`config.mk`:
```
export PLATFORM = ihp-sg13g2
export DESIGN_NAME = instr_cache_2way
export DESIGN_NICKNAME = d
export VERILOG_FILES = /design/src/rtl/instr_cache_2way.sv
export SDC_FILE = /design/constraint.sdc
export NUM_CORES = 2
export LEC_CHECK = 0
export BUFFER_PORTS_ARGS = -buffer_cell sg13g2_buf_1
export CAP_MARGIN = 10
export CORE_ASPECT_RATIO = 1.4
export CORE_MARGIN = 30
export CORE_UTILIZATION = 45
export DETAILED_ROUTE_END_ITERATION = 10
export HOLD_SLACK_MARGIN = 0.02
export PLACE_DENSITY = 0.66
export SKIP_CTS_REPAIR_TIMING = 1
export SLEW_MARGIN = 25
export SYNTH_ARGS = -nofsm -noshare
export SYNTH_HDL_FRONTEND = slang
export SYNTH_SLANG_ARGS = --single-unit
```
`constraint.sdc`:
```
create_clock -name clk -period 2.28 [get_ports clk]
set_clock_uncertainty 0.15 [all_clocks]
set_input_delay 0.228 -clock clk [delete_from_list [all_inputs] [get_ports clk]]
set_output_delay 0.228 -clock clk [all_outputs]
set_load 0.02 [all_outputs]
```
`src/rtl/instr_cache_2way.sv`:
```
// instr_cache_2way
//   Two-way set-associative, read-only instruction cache for the fetch stage.
//   Each set keeps one LRU bit. Lookup is combinational and uses the virtual
//   index and offset together with the physical tag from the TLB. A miss
//   latches the index, tag and victim way, then holds a registered refill
//   request to the memory arbiter until the line returns. Flush invalidates
//   every line and aborts a refill that is still outstanding.
//
// Ports
//   clk, reset        clock; asynchronous active-high reset
//   petFromProc       fetch request valid
//   virt_address      word address; [OFF+IDX-1:OFF] = index, [OFF-1:0] = offset
//   phys_tag          translated tag
//   flush             invalidate all lines
//   memServiceReady   dataReadFromMem is valid this cycle
//   dataReadFromMem   refill line
//   instructionBits   selected word of the hitting way, 0 when there is no hit
//   isHit             combinational lookup hit
//   addrToArb         {latched tag, latched index, OFF zeros}
//   petitionToArb     registered refill request
//   busy              refill outstanding (MISS state)
//   missCount         saturating miss counter
module instr_cache_2way #(
  parameter int cache_line_width = 256,
  parameter int word_width       = 16,
  parameter int addr_width       = 16,
  parameter int num_sets         = 4,
  parameter int cnt_width        = 16,
  localparam int WORDS = cache_line_width / word_width,
  localparam int OFF   = $clog2(WORDS),
  localparam int IDX   = $clog2(num_sets),
  localparam int TAG   = addr_width - OFF - IDX
) (
  input  logic                        clk,
  input  logic                        reset,
  input  logic                        petFromProc,
  input  logic [addr_width-1:0]       virt_address,
  input  logic [TAG-1:0]              phys_tag,
  input  logic                        flush,
  input  logic                        memServiceReady,
  input  logic [cache_line_width-1:0] dataReadFromMem,
  output logic [word_width-1:0]       instructionBits,
  output logic                        isHit,
  output logic [addr_width-1:0]       addrToArb,
  output logic                        petitionToArb,
  output logic                        busy,
  output logic [cnt_width-1:0]        missCount
);

  typedef enum logic {IDLE, MISS} cacheStateT;

  cacheStateT state, stateNext;

  logic [cache_line_width-1:0] data0 [num_sets];
  logic [cache_line_width-1:0] data1 [num_sets];
  logic [TAG-1:0]              tag0  [num_sets];
  logic [TAG-1:0]              tag1  [num_sets];
  logic [num_sets-1:0]         valid0, valid1;
  logic [num_sets-1:0]         lru;

  logic [IDX-1:0] latchIdx;
  logic [TAG-1:0] latchTag;
  logic           latchVictim;

  logic [IDX-1:0] idx;
  logic [OFF-1:0] off;
  logic           hit0, hit1;
  logic           victimNext;
  logic [cache_line_width-1:0] hitLine;
  logic [word_width-1:0]       hitWord;
  logic           startMiss, doFill, hitUpdate;
  logic           unusedAddrBits;

  assign idx = virt_address[OFF+IDX-1:OFF];
  assign off = virt_address[OFF-1:0];
  assign unusedAddrBits = ^virt_address[addr_width-1:OFF+IDX];

  // Lookup
  assign hit0  = !reset && valid0[idx] && (tag0[idx] == phys_tag);
  assign hit1  = !reset && valid1[idx] && (tag1[idx] == phys_tag);
  assign isHit = hit0 | hit1;

  // Way 0 wins if both ever match.
  assign hitLine = hit0 ? data0[idx] : data1[idx];

  always_comb begin
    hitWord = '0;
    for (int unsigned w = 0; w < WORDS; w++) begin
      if (off == w[OFF-1:0]) hitWord = hitLine[w*word_width +: word_width];
    end
  end

  assign instructionBits = isHit ? hitWord : '0;

  // Prefer an empty way; only evict by LRU when both ways are valid.
  assign victimNext = !valid0[idx] ? 1'b0 :
                      !valid1[idx] ? 1'b1 : lru[idx];

  assign addrToArb = {latchTag, latchIdx, {OFF{1'b0}}};
  assign busy      = (state == MISS);

  // Next-state logic
  always_comb begin
    stateNext = state;
    startMiss = 1'b0;
    doFill    = 1'b0;
    hitUpdate = 1'b0;
    case (state)
      IDLE: begin
        if (petFromProc && !flush) begin
          if (isHit) begin
            hitUpdate = 1'b1;
          end else begin
            startMiss = 1'b1;
            stateNext = MISS;
          end
        end
      end
      MISS: begin
        if (flush) begin
          stateNext = IDLE;
        end else if (memServiceReady) begin
          doFill    = 1'b1;
          stateNext = IDLE;
        end
      end
      default: stateNext = IDLE;
    endcase
  end

  always_ff @(posedge clk or posedge reset) begin
    if (reset) state <= IDLE;
    else       state <= stateNext;
  end

  // Control state: valid/LRU bits, miss latches, request and counter
  always_ff @(posedge clk or posedge reset) begin
    if (reset) begin
      valid0        <= '0;
      valid1        <= '0;
      lru           <= '0;
      latchIdx      <= '0;
      latchTag      <= '0;
      latchVictim   <= 1'b0;
      petitionToArb <= 1'b0;
      missCount     <= '0;
    end else begin
      petitionToArb <= (stateNext == MISS);
      if (flush) begin
        valid0 <= '0;
        valid1 <= '0;
        lru    <= '0;
      end else begin
        // A hit on way 0 makes way 1 least recently used, and vice versa.
        if (hitUpdate) lru[idx] <= hit0;
        if (startMiss) begin
          latchIdx    <= idx;
          latchTag    <= phys_tag;
          latchVictim <= victimNext;
          if (missCount != '1) missCount <= missCount + {{(cnt_width-1){1'b0}}, 1'b1};
        end
        if (doFill) begin
          if (latchVictim) valid1[latchIdx] <= 1'b1;
          else             valid0[latchIdx] <= 1'b1;
          lru[latchIdx] <= ~latchVictim;
        end
      end
    end
  end

  // Line and tag storage; guarded by the valid bits, so no reset is needed.
  always_ff @(posedge clk) begin
    if (doFill) begin
      if (latchVictim) begin
        data1[latchIdx] <= dataReadFromMem;
        tag1[latchIdx]  <= latchTag;
      end else begin
        data0[latchIdx] <= dataReadFromMem;
        tag0[latchIdx]  <= latchTag;
      end
    end
  end

endmodule

```
`ihp-sg13g2_excerpts/config.mk`:
```
# From ihp-sg13g2/config.mk (excerpt)
# The design's config.mk overrides what is set with ?=.
export DONT_USE_CELLS += \
sg13g2_lgcp_1 \
sg13g2_sighold \
sg13g2_slgcp_1 \
sg13g2_dfrbp_2
export MIN_ROUTING_LAYER    ?= Metal2
export MAX_ROUTING_LAYER    ?= Metal5
```
`ihp-sg13g2_excerpts/tech.lef`:
```
# From ihp-sg13g2/lef/sg13g2_tech.lef (excerpt)
LAYER Metal2
  TYPE ROUTING ;
  DIRECTION VERTICAL ;
  PITCH 0.48 ;
  WIDTH 0.20 ;
END Metal2
LAYER Metal3
  TYPE ROUTING ;
  DIRECTION HORIZONTAL ;
  PITCH 0.42 ;
  WIDTH 0.20 ;
END Metal3
LAYER Metal4
  TYPE ROUTING ;
  DIRECTION VERTICAL ;
  PITCH 0.48 ;
  WIDTH 0.20 ;
END Metal4
LAYER Metal5
  TYPE ROUTING ;
  DIRECTION HORIZONTAL ;
  PITCH 0.42 ;
  WIDTH 0.20 ;
END Metal5
# From ihp-sg13g2/lef/sg13g2_stdcell.lef (excerpt)
SITE CoreSite
  CLASS CORE ;
  SIZE 0.48 BY 3.78 ;
END CoreSite
```
`ihp-sg13g2_excerpts/setRC.tcl`:
```
# From ihp-sg13g2/setRC.tcl (excerpt)
# kohm/um and pF/um, for estimates until the routed wires are extracted.
set_layer_rc -layer Metal2 -resistance 2.53519E-03 -capacitance 1.69121E-04
set_layer_rc -layer Metal3 -resistance 1.54329E-03 -capacitance 1.82832E-04
set_layer_rc -layer Metal4 -resistance 6.31424E-04 -capacitance 1.66454E-04
set_layer_rc -layer Metal5 -resistance 6.84051E-04 -capacitance 8.57431E-05
set_wire_rc -signal -resistance 2.07259E-03 -capacitance 1.73072E-04
set_wire_rc -clock -resistance 2.48603E-03 -capacitance 1.44812E-04
```
`ihp-sg13g2_excerpts/cells.lib`:
```
/* Excerpt of the cell library that the flow read, with its values unchanged. It holds, for a
   selection of cell families, the type with the most total area after synthesis. It also covers
   part of the worst setup path after synthesis. Delay tables are given for some arcs of that path,
   cut to the rows and columns near its slews and loads. Everything else is left out. */
/* ihp-sg13g2/lib/sg13g2_stdcell_typ_1p20V_25C.lib */
library (sg13g2_stdcell_typ_1p20V_25C) {
  delay_model : table_lookup;
  capacitive_load_unit (1,pf);
  leakage_power_unit : "1pW";
  time_unit : "1ns";
  voltage_unit : "1V";
  nom_temperature : 25;
  nom_voltage : 1.2;
  operating_conditions (sg13g2_stdcell_typ_1p20V_25C) {
    process : 1;
    temperature : 25;
    voltage : 1.2;
  }
  lu_table_template (TIMING_DELAY_7x7ds1) {
    variable_1 : input_net_transition;
    variable_2 : total_output_net_capacitance;
  }
  cell (sg13g2_a21oi_1) {
    area : 9.072;
    pin (Y) {
      direction : "output";
      function : "!((A1*A2)+B1)";
      max_capacitance : 0.3;
      timing () {
        related_pin : "A1";
        timing_sense : negative_unate;
        timing_type : combinational;
        cell_fall (TIMING_DELAY_7x7ds1) {
          index_1 ("0.0186, 0.0966, 0.174");
          index_2 ("0.001, 0.0234, 0.039");
          values ( \
            "0.0394872, 0.134277, 0.198303", \
            "0.0686326, 0.176287, 0.240891", \
            "0.0868663, 0.213236, 0.281434" \
          );
        }
      }
    }
    pin (A1) {
      direction : "input";
      capacitance : 0.00301392;
    }
    pin (A2) {
      direction : "input";
      capacitance : 0.00304949;
    }
    pin (B1) {
      direction : "input";
      capacitance : 0.00287829;
    }
  }
  cell (sg13g2_buf_2) {
    area : 9.072;
    cell_leakage_power : 181.545;
    pin (X) {
      direction : "output";
      function : "A";
      max_capacitance : 0.6;
    }
    pin (A) {
      direction : "input";
      capacitance : 0.00261926;
    }
  }
  cell (sg13g2_dfrbpq_1) {
    area : 48.9888;
    cell_leakage_power : 510.516;
    pin (Q) {
      direction : "output";
      function : "IQ";
      max_capacitance : 0.3;
    }
    pin (CLK) {
      direction : "input";
      capacitance : 0.00276968;
    }
    pin (D) {
      direction : "input";
      capacitance : 0.00141962;
    }
    pin (RESET_B) {
      direction : "input";
      capacitance : 0.00508666;
    }
    ff (IQ,IQN) {
      clear : "RESET_B'";
      clocked_on : "CLK";
      next_state : "D";
    }
  }
  cell (sg13g2_inv_1) {
    area : 5.4432;
    pin (Y) {
      direction : "output";
      function : "!(A)";
      max_capacitance : 0.3;
      timing () {
        related_pin : "A";
        timing_sense : negative_unate;
        timing_type : combinational;
        cell_rise (TIMING_DELAY_7x7ds1) {
          index_1 ("0.0186, 0.0966");
          index_2 ("0.108, 0.18, 0.3");
          values ( \
            "0.318905, 0.518173, 0.849492", \
            "0.363448, 0.563548, 0.894211" \
          );
        }
      }
    }
    pin (A) {
      direction : "input";
      capacitance : 0.00286745;
    }
  }
  cell (sg13g2_mux2_1) {
    area : 18.144;
    cell_leakage_power : 246.339;
    pin (X) {
      direction : "output";
      function : "(!S*A0)+(S*A1)";
      max_capacitance : 0.3;
    }
    pin (A0) {
      direction : "input";
      capacitance : 0.00278055;
    }
    pin (A1) {
      direction : "input";
      capacitance : 0.00288461;
    }
    pin (S) {
      direction : "input";
      capacitance : 0.00505031;
    }
  }
  cell (sg13g2_nand3b_1) {
    area : 12.7008;
    cell_leakage_power : 134.524;
    pin (Y) {
      direction : "output";
      function : "!(!A_N*B*C)";
      max_capacitance : 0.3;
    }
    pin (A_N) {
      direction : "input";
      capacitance : 0.00222256;
    }
    pin (B) {
      direction : "input";
      capacitance : 0.00297309;
    }
    pin (C) {
      direction : "input";
      capacitance : 0.00298984;
    }
  }
  cell (sg13g2_nand4_1) {
    area : 10.8864;
    pin (Y) {
      direction : "output";
      function : "!(A*B*C*D)";
      max_capacitance : 0.3;
      timing () {
        related_pin : "B";
        timing_sense : negative_unate;
        timing_type : combinational;
        cell_fall (TIMING_DELAY_7x7ds1) {
          index_1 ("0.0186, 0.0966, 0.174");
          index_2 ("0.001, 0.0234");
          values ( \
            "0.0712232, 0.249198", \
            "0.0971045, 0.281225", \
            "0.115536, 0.311595" \
          );
        }
      }
    }
    pin (A) {
      direction : "input";
      capacitance : 0.00287103;
    }
    pin (B) {
      direction : "input";
      capacitance : 0.00301034;
    }
    pin (C) {
      direction : "input";
      capacitance : 0.00302907;
    }
    pin (D) {
      direction : "input";
      capacitance : 0.00299934;
    }
  }
  cell (sg13g2_nor4_2) {
    area : 21.7728;
    cell_leakage_power : 199.535;
    pin (Y) {
      direction : "output";
      function : "!(A+B+C+D)";
      max_capacitance : 0.6;
      timing () {
        related_pin : "A";
        timing_sense : negative_unate;
        timing_type : combinational;
        cell_rise (TIMING_DELAY_7x7ds1) {
          index_1 ("0.0966, 0.174");
          index_2 ("0.001, 0.0468");
          values ( \
            "0.13666, 0.41212", \
            "0.153314, 0.431654" \
          );
        }
      }
    }
    pin (A) {
      direction : "input";
      capacitance : 0.00575888;
    }
    pin (B) {
      direction : "input";
      capacitance : 0.00571716;
    }
    pin (C) {
      direction : "input";
      capacitance : 0.00567206;
    }
    pin (D) {
      direction : "input";
      capacitance : 0.00553397;
    }
  }
  cell (sg13g2_or3_1) {
    area : 12.7008;
    pin (X) {
      direction : "output";
      function : "(A+B+C)";
      max_capacitance : 0.3;
      timing () {
        related_pin : "A";
        timing_sense : positive_unate;
        timing_type : combinational;
        cell_fall (TIMING_DELAY_7x7ds1) {
          index_1 ("0.0186, 0.0966");
          index_2 ("0.001, 0.0234, 0.039");
          values ( \
            "0.132965, 0.207909, 0.245782", \
            "0.159973, 0.235072, 0.273302" \
          );
        }
      }
    }
    pin (A) {
      direction : "input";
      capacitance : 0.00259423;
    }
    pin (B) {
      direction : "input";
      capacitance : 0.00252763;
    }
    pin (C) {
      direction : "input";
      capacitance : 0.00240308;
    }
  }
}
```
# Word-level counts from Yosys, hierarchy flattened

Memories as Yosys holds them, arrays and structs flattened.
Index checks and enable logic that the tools add are counted.

Bitwise logic cells: 6
$add $sub $neg: 1
Mux-type cells: 60
Eq/ne operators: 19
Reduce and logical (&&, ||, !) cells: 16
$lt $le $gt $ge: 4

Operators with widths:

| operator                                                          | number |
|---|---|
| 2-to-1 mux 16 bit                                                 | 17 |
| 2-to-1 mux 256 bit                                                | 1 |
| 2-to-1 mux 4 bit                                                  | 10 |
| == test 4 bit, second input constant                              | 8 |
| 2-to-1 mux 1 bit                                                  | 24 |
| == test 10 bit                                                    | 2 |
| adder 16 x 1 -> 16 bit, second input constant                     | 1 |
| == test 4 x 3 -> 1 bit, second input constant                     | 4 |
| != test 16 bit, second input constant                             | 1 |
| bitwise mux 4 bit                                                 | 2 |
| == test 4 x 2 -> 1 bit, second input constant                     | 2 |
| bitwise OR 4 bit                                                  | 2 |
| logical AND 1 bit                                                 | 7 |
| binary-select mux 1 bit (select 2 bit)                            | 3 |
| < comparator 2 x 3 -> 1 bit, second input constant                | 2 |
| AND reduction 2 bit                                               | 3 |
| demux 1 bit (select 2 bit)                                        | 2 |
| == test 4 x 1 -> 1 bit, second input constant                     | 1 |
| greater-or-equal comparator 2 x 1 -> 1 bit, second input constant | 2 |
| logical NOT 4 bit                                                 | 1 |
| nonzero test 2 bit                                                | 2 |
| NOT 1 bit                                                         | 3 |
| AND reduction 3 bit                                               | 1 |
| logical NOT 1 bit                                                 | 2 |
| 3 further kinds                                                   | 3 |

Bits in registers: 42
Logic and storage cells: 118
Bits in writable memories: 2128
Memories: 4

Memories:

| name  | depth | width | read ports | clocked after memory_dff | wr ports | RTL line | source |
|---|---|---|---|---|---|---|---|
| data0 | 4     | 256   | 1          | 0                        | 1        | 54       | `logic [cache_line_width-1:0] data0 [num_sets];` |
| data1 | 4     | 256   | 1          | 0                        | 1        | 55       | `logic [cache_line_width-1:0] data1 [num_sets];` |
| tag0  | 4     | 10    | 1          | 0                        | 1        | 56       | `logic [TAG-1:0] tag0 [num_sets];` |
| tag1  | 4     | 10    | 1          | 0                        | 1        | 57       | `logic [TAG-1:0] tag1 [num_sets];` |

# Depth between registers and ports, before layout

Depth after elaboration: 22
Gate-level depth with buffers: 14
Depth with buffers taken out: 9

# Least setup slack after synthesis

OpenSTA, ideal clock, no wires.

Path kind: input-to-output
From: input port reset
To: output port instructionBits[1]
Buffers on the path: 4
Arrival: 2.145 ns
Stages: 12
Slack: -0.243 ns
Cell sequence: inv_1 > and2_1 > nand4_1 > or3_1 > buf_8 > buf_16 > buf_16 > buf_16 > nand3_1 > nand4_1 > nor4_2 > a21oi_1

Word-level cells in the longest chain between the ends: 21

RTL lines:

| item                            | RTL line | source |
|---|---|---|
| start: declaration              | 35       | `input logic reset,` |
| logical NOT 1 bit (no line) (*) | --       |  |
| logical AND 1 bit (2 in a row)  | 79       | `assign hit0 = !reset && valid0[idx] && (tag0[idx] == phys_tag);` |
| 2-to-1 mux 256 bit              | 84       | `assign hitLine = hit0 ? data0[idx] : data1[idx];` |
| 2-to-1 mux 16 bit (16 in a row) | 89       | `if (off == w[OFF-1:0]) hitWord = hitLine[w*word_width +: word_width];` |
| 2-to-1 mux 16 bit (*)           | 93       | `assign instructionBits = isHit ? hitWord : '0;` |
| end: declaration                | 42       | `output logic [word_width-1:0] instructionBits,` |

Mark *: on every way between the ends. The rest lies on a longest branch, timed or not.

# Worst setup path after layout

From: memory tag0[3][8] (netlist bit)
To: output port instructionBits[5]

Word-level cells in the longest chain between the ends: 21

RTL lines:

| item                            | RTL line |
|---|---|
| start: declaration              | 56 |
| memory read (4 x 10 bit) (*)    | -- |
| == test 10 bit (*)              | 79 |
| logical AND 1 bit (*)           | 79 |
| 2-to-1 mux 256 bit              | 84 |
| 2-to-1 mux 16 bit (16 in a row) | 89 |
| 2-to-1 mux 16 bit (*)           | 93 |

Marked as above.

# Use of the excerpt's cells after synthesis

Cells by type:

| library cell     | number | area (um2) |
|---|---|---|
| dfrbpq_1         | 2170   | 106305.7 |
| mux2_1           | 2140   | 38828.2 |
| nand3b_1         | 259    | 3289.5 |
| buf_2            | 328    | 2975.6 |
| nand4_1          | 139    | 1513.2 |
| nor4_2           | 32     | 696.7 |
| a21oi_1          | 24     | 217.7 |
| inv_1            | 7      | 38.1 |
| or3_1            | 1      | 12.7 |
| other types (24) | 1404   | 28536.9 |
| all cells        | 6504   | 182414.3 |

# Worst setup path after synthesis, arc by arc

OpenSTA, ideal clock, no wires.

Path kind: input-to-output
Arrival at the input port: 0.2280 ns

Arcs:

| library cell | arc     | transitions  | slew at the input (ns) | fanout | load capacitance (pF) | arc delay (ns) |
|---|---|---|---|---|---|---|
| inv_1        | A -> Y  | fall -> rise | 0.0000                 | 44     | 0.2192                | 0.6155 |
| and2_1       | A -> X  | rise -> rise | 0.8867                 | 2      | 0.0062                | 0.2306 |
| nand4_1      | B -> Y  | rise -> fall | 0.0630                 | 1      | 0.0026                | 0.0988 |
| or3_1        | A -> X  | fall -> fall | 0.0765                 | 1      | 0.0084                | 0.1779 |
| buf_8        | A -> X  | fall -> fall | 0.0506                 | 5      | 0.0504                | 0.0958 |
| buf_16       | A -> X  | fall -> fall | 0.0352                 | 7      | 0.0606                | 0.0816 |
| buf_16       | A -> X  | fall -> fall | 0.0277                 | 7      | 0.0791                | 0.0814 |
| buf_16       | A -> X  | fall -> fall | 0.0309                 | 10     | 0.0284                | 0.0738 |
| nand3_1      | A -> Y  | fall -> rise | 0.0217                 | 1      | 0.0031                | 0.0326 |
| nand4_1      | B -> Y  | rise -> fall | 0.0454                 | 1      | 0.0058                | 0.1189 |
| nor4_2       | A -> Y  | fall -> rise | 0.1044                 | 1      | 0.0030                | 0.1503 |
| a21oi_1      | A1 -> Y | rise -> fall | 0.0959                 | 1      | 0.0200                | 0.1596 |

Arrival: 2.1449 ns
Data required time: 1.9020 ns
Slack: -0.2429 ns

==> flow_summary.ini <==
[clock_tree]
cts.sinks = 2170
htreeDepth = 6
clockRootBuffer = buf_16
clock_latency_ns = 0.44
clkTransAtPathRegs_ns = 0.03
cts_tree = built
clk_path_buf_depth = 4
cts_inserted_buffers = 345

[sta]
post-route-min-period_ns = 3.51
period_share_pct = 154
final_hold_viol_count = 0
setup_slack_ns = -1.23
drv_fanout = 0
fin_tns_setup_ns = -16.27
max_freq_mhz = 285
relSlewSlack_pct = 79.7
tightest_slew_ns = 0.509
rsz0062_at_grt = yes
hold_ws_ns = 0.143
setup_viol = 16
slew_viol_final = 0

[floorplan]
die_area_sq_mm = 0.486
fp-row-count = 199
io_pins = 338
fp.dieW_microns = 598
die_h_microns = 813
start_util_pct = 45.1
taps = 0
core_area_sq_mm = 0.404

[grt]
grtUsageTotal_pct = 10.3
grt_pass1_vias = 66200
grt_pass1_wl_microns = 570000
grt_overflow_total = 0
grt_start_max_net_pins = 9
antenna_found_initial = 49

[synth]
yosysWarnings = 1
ys_types = 33
ys_seq_elements = 2170
synth_cells = 6504
syn_avg_cell_area_sq_um = 28.0
seq_area_frac_synth_pct = 58.3
synth_area_sq_mm = 0.182

[final_layout]
areaGrowthSynthToFinish_pct = 25.5
finalCoreUtilization_pct = 56.6
finalNetCount = 10200
drive_above_1_share_pct = 10.7
fill_cells = 19600
fin_cells = 10000

[setup_path]
start_kind = flip-flop
arrival_ns = 3.13
critPathCaptureType = output pin
worst-path-buf-inv = 8
slowest_delay_ns = 0.43
cpLargestDelayFamily = simple AND/OR/NAND/NOR gates
cp_slowest_cell = nand4_1
cpMostUsedCell = buf_16
cp.required_ns = 1.90
crit_chain = mux4_1, xnor2_1, nand4_1, or3_1, buf_8, buf_16, buf_16, buf_16, buf_16, nand3_1, nand4_1, buf_4, nor4_2, buf_8, a21oi_2, buf_8
criticalPathCategory = flip-flop to output pin
critPathMaxFanout = 7

[power_and_ir_drop]
sw_frac_of_total_pct = 16.4
power.density_mw_per_mm2 = 484
power_frac_seq_pct = 57.8
p_switching_mw = 18.1
p_int_mw = 92.6
total_power_mw = 111
power.leakage_nw = 12800
clkPwrFrac_pct = 33.7
combPwrFrac_pct = 8.5
ir_drop_mv = 9.12

[drt]
wl_microns = 400000
first_pass_iters = 5
vias_per_cell = 6.11
wl_per_cell_microns = 40.0
drtIter0Drc = 2645
drc = 0
vias = 61100
ant_nets = 0

[min_path]
min_path_type = flip-flop to flip-flop

[placement]
hpwl_microns = 312000
place_inst = 9301
portBuffers = 323
routabilityCongestion = 0.508

[outcome]
status = finished with violations
violations = negative setup slack

[job]
drv_cap = 0
[synth_stat cells]
| library cell | instances | area share, % |
|---|---|---|
| nor2b_1 | 12 | 0.060 |
| or2_1 | 5 | 0.025 |
| nor2_1 | 25 | 0.099 |
| a21oi_1 | 24 | 0.12 |
| and2_1 | 13 | 0.065 |
| nand4_1 | 139 | 0.83 |
| nor4_2 | 32 | 0.38 |
| buf_8 | 23 | 0.30 |
| buf_4 | 28 | 0.22 |
| mux2_1 | 2140 | 21 |
| buf_2 | 328 | 1.6 |
| nor2_2 | 1 | 0.0060 |
| or3_1 | 1 | 0.0070 |
| o21ai_1 | 7 | 0.035 |
| nand3b_1 | 259 | 1.8 |
| and4_1 | 3 | 0.024 |
| nand3_1 | 268 | 1.3 |
| tielo | 1 | 0.0040 |
| buf_1 | 408 | 1.6 |
| inv_1 | 7 | 0.021 |
| xnor2_1 | 33 | 0.26 |
| a221oi_1 | 2 | 0.016 |
| nor4_1 | 3 | 0.018 |
| dfrbpq_1 | 2170 | 58 |
| nor3_1 | 10 | 0.050 |
| tiehi | 1 | 0.0040 |
| mux4_1 | 535 | 11 |
| a21o_1 | 1 | 0.0070 |
| nand2_2 | 1 | 0.0060 |
| and3_1 | 1 | 0.0070 |
| nand2_1 | 8 | 0.032 |
| nand2b_1 | 5 | 0.025 |
| buf_16 | 10 | 0.25 |
[cell usage in the layout (no fill, tap or decap), drive strengths merged, types with 3 or more instances in the layout]
| cell type | Yosys | final |
|---|---|---|
| dfrbpq | 2170 | 2170 |
| mux2 | 2140 | 2140 |
| tiehi | 1 | 2128 |
| buf | 797 | 1882 |
| mux4 | 535 | 535 |
| dlygate4sd3 | 0 | 273 |
| nand3 | 268 | 268 |
| nand3b | 259 | 259 |
| nand4 | 139 | 139 |
| nor4 | 35 | 35 |
| xnor2 | 33 | 33 |
| nor2 | 26 | 26 |
| a21oi | 24 | 24 |
| and2 | 13 | 13 |
| nor2b | 12 | 12 |
| nor3 | 10 | 10 |
| antennanp | 0 | 9 |
| nand2 | 9 | 9 |
| o21ai | 7 | 7 |
| inv | 7 | 7 |
| or2 | 5 | 5 |
| nand2b | 5 | 5 |
| tielo | 1 | 4 |
| and4 | 3 | 3 |
[metrics by stage]
step | setup slack, ns | cell area, sq um
final | -1.23 | 229000
after global routing | -1.70 | 229000
after CTS | -1.86 | 223000
after detailed placement | -1.53 | 205000
after global placement | -1.42 | 205000
after floorplan | 0.112 | 198000
[power groups by stage]
stage               clock, mW  sequential, mW  combinational (mW)
floorplan                   0            63.3                7.16
global placement            0            64.1                8.79
detailed placement          0            64.4                8.93
CTS                      37.4            64.0                9.04
global route             38.8            64.5                10.2
finish                   37.3            64.0                9.45
[layout make-up]
cell class	count	area (sq um)	area share, %
antenna	9	49.0	0.0214
clock buffer	394	17900	7.81
inverter	7	52.6	0.0230
multi-input combinational	3528	68800	30.1
sequential	2170	106000	46.4
tie	2132	15500	6.76
timing repair buffer	1761	20400	8.90
[flip-flops by register name, indices dropped and copies added, names as in the netlist]
| signal | cells |
|---|---|
| latchVictim | 1 |
| valid1 | 4 |
| petitionToArb | 1 |
| lru | 4 |
| data0 | 1024 |
| latchIdx | 2 |
| data1 | 1024 |
| missCount | 16 |
| latchTag | 10 |
| tag0 | 40 |
| valid0 | 4 |
| tag1 | 40 |
[worst paths after layout]
check,endpoint,slack [ns],cells past startpoint,start
max,instructionBits[5],-1.23,16,tag0[3][8]$_DFFE_PP_
min,valid1[3]$_DFFE_PP0P_,0.14,2,valid1[3]$_DFFE_PP0P_
max reg2reg,data0[1][184]$_DFFE_PP_,0.20,8,latchIdx[0]$_DFFE_PP0P_
min reg2reg,valid1[3]$_DFFE_PP0P_,0.14,2,valid1[3]$_DFFE_PP0P_
max in group asynchronous,latchTag[9]$_DFFE_PP0P_,0.93,7,reset
min in group asynchronous,valid1[1]$_DFFE_PP0P_,0.23,4,reset
[worst min-delay path, stage by stage (launching register included)]
cell and delay, ns:
dfrbpq_1 0.17, inv_1 0.03, a21oi_1 0.05
[cells by family (layout without fill, tap and decap cells)]
kind of cell / count (synthesis) / count (layout) / share of synthesized area (%)
AO/OA/AOI/OAI: 34 / 34 / 0.177
XOR/XNOR: 33 / 33 / 0.263
buffers and inverters: 804 / 2162 / 4.04
flip-flops: 2170 / 2170 / 58.3
multiplexers: 2675 / 2675 / 32.5
other: 2 / 2141 / 0.00796
AND/OR/NAND/NOR: 786 / 786 / 4.77
[layer usage]
metal / part of all wire [%] / vias to the layer above / wire (microns) / GRT usage (%)
Metal1: - / 31200 / - / -
Metal2: 55 / 29100 / 222000 / 25.7
Metal3: 43 / 698 / 172000 / 16.1
Metal4: 1.4 / 66 / 5790 / 0.232
Metal5: 0.13 / - / 505 / 0
No activity file was read; power rests on OpenSTA's default activity.
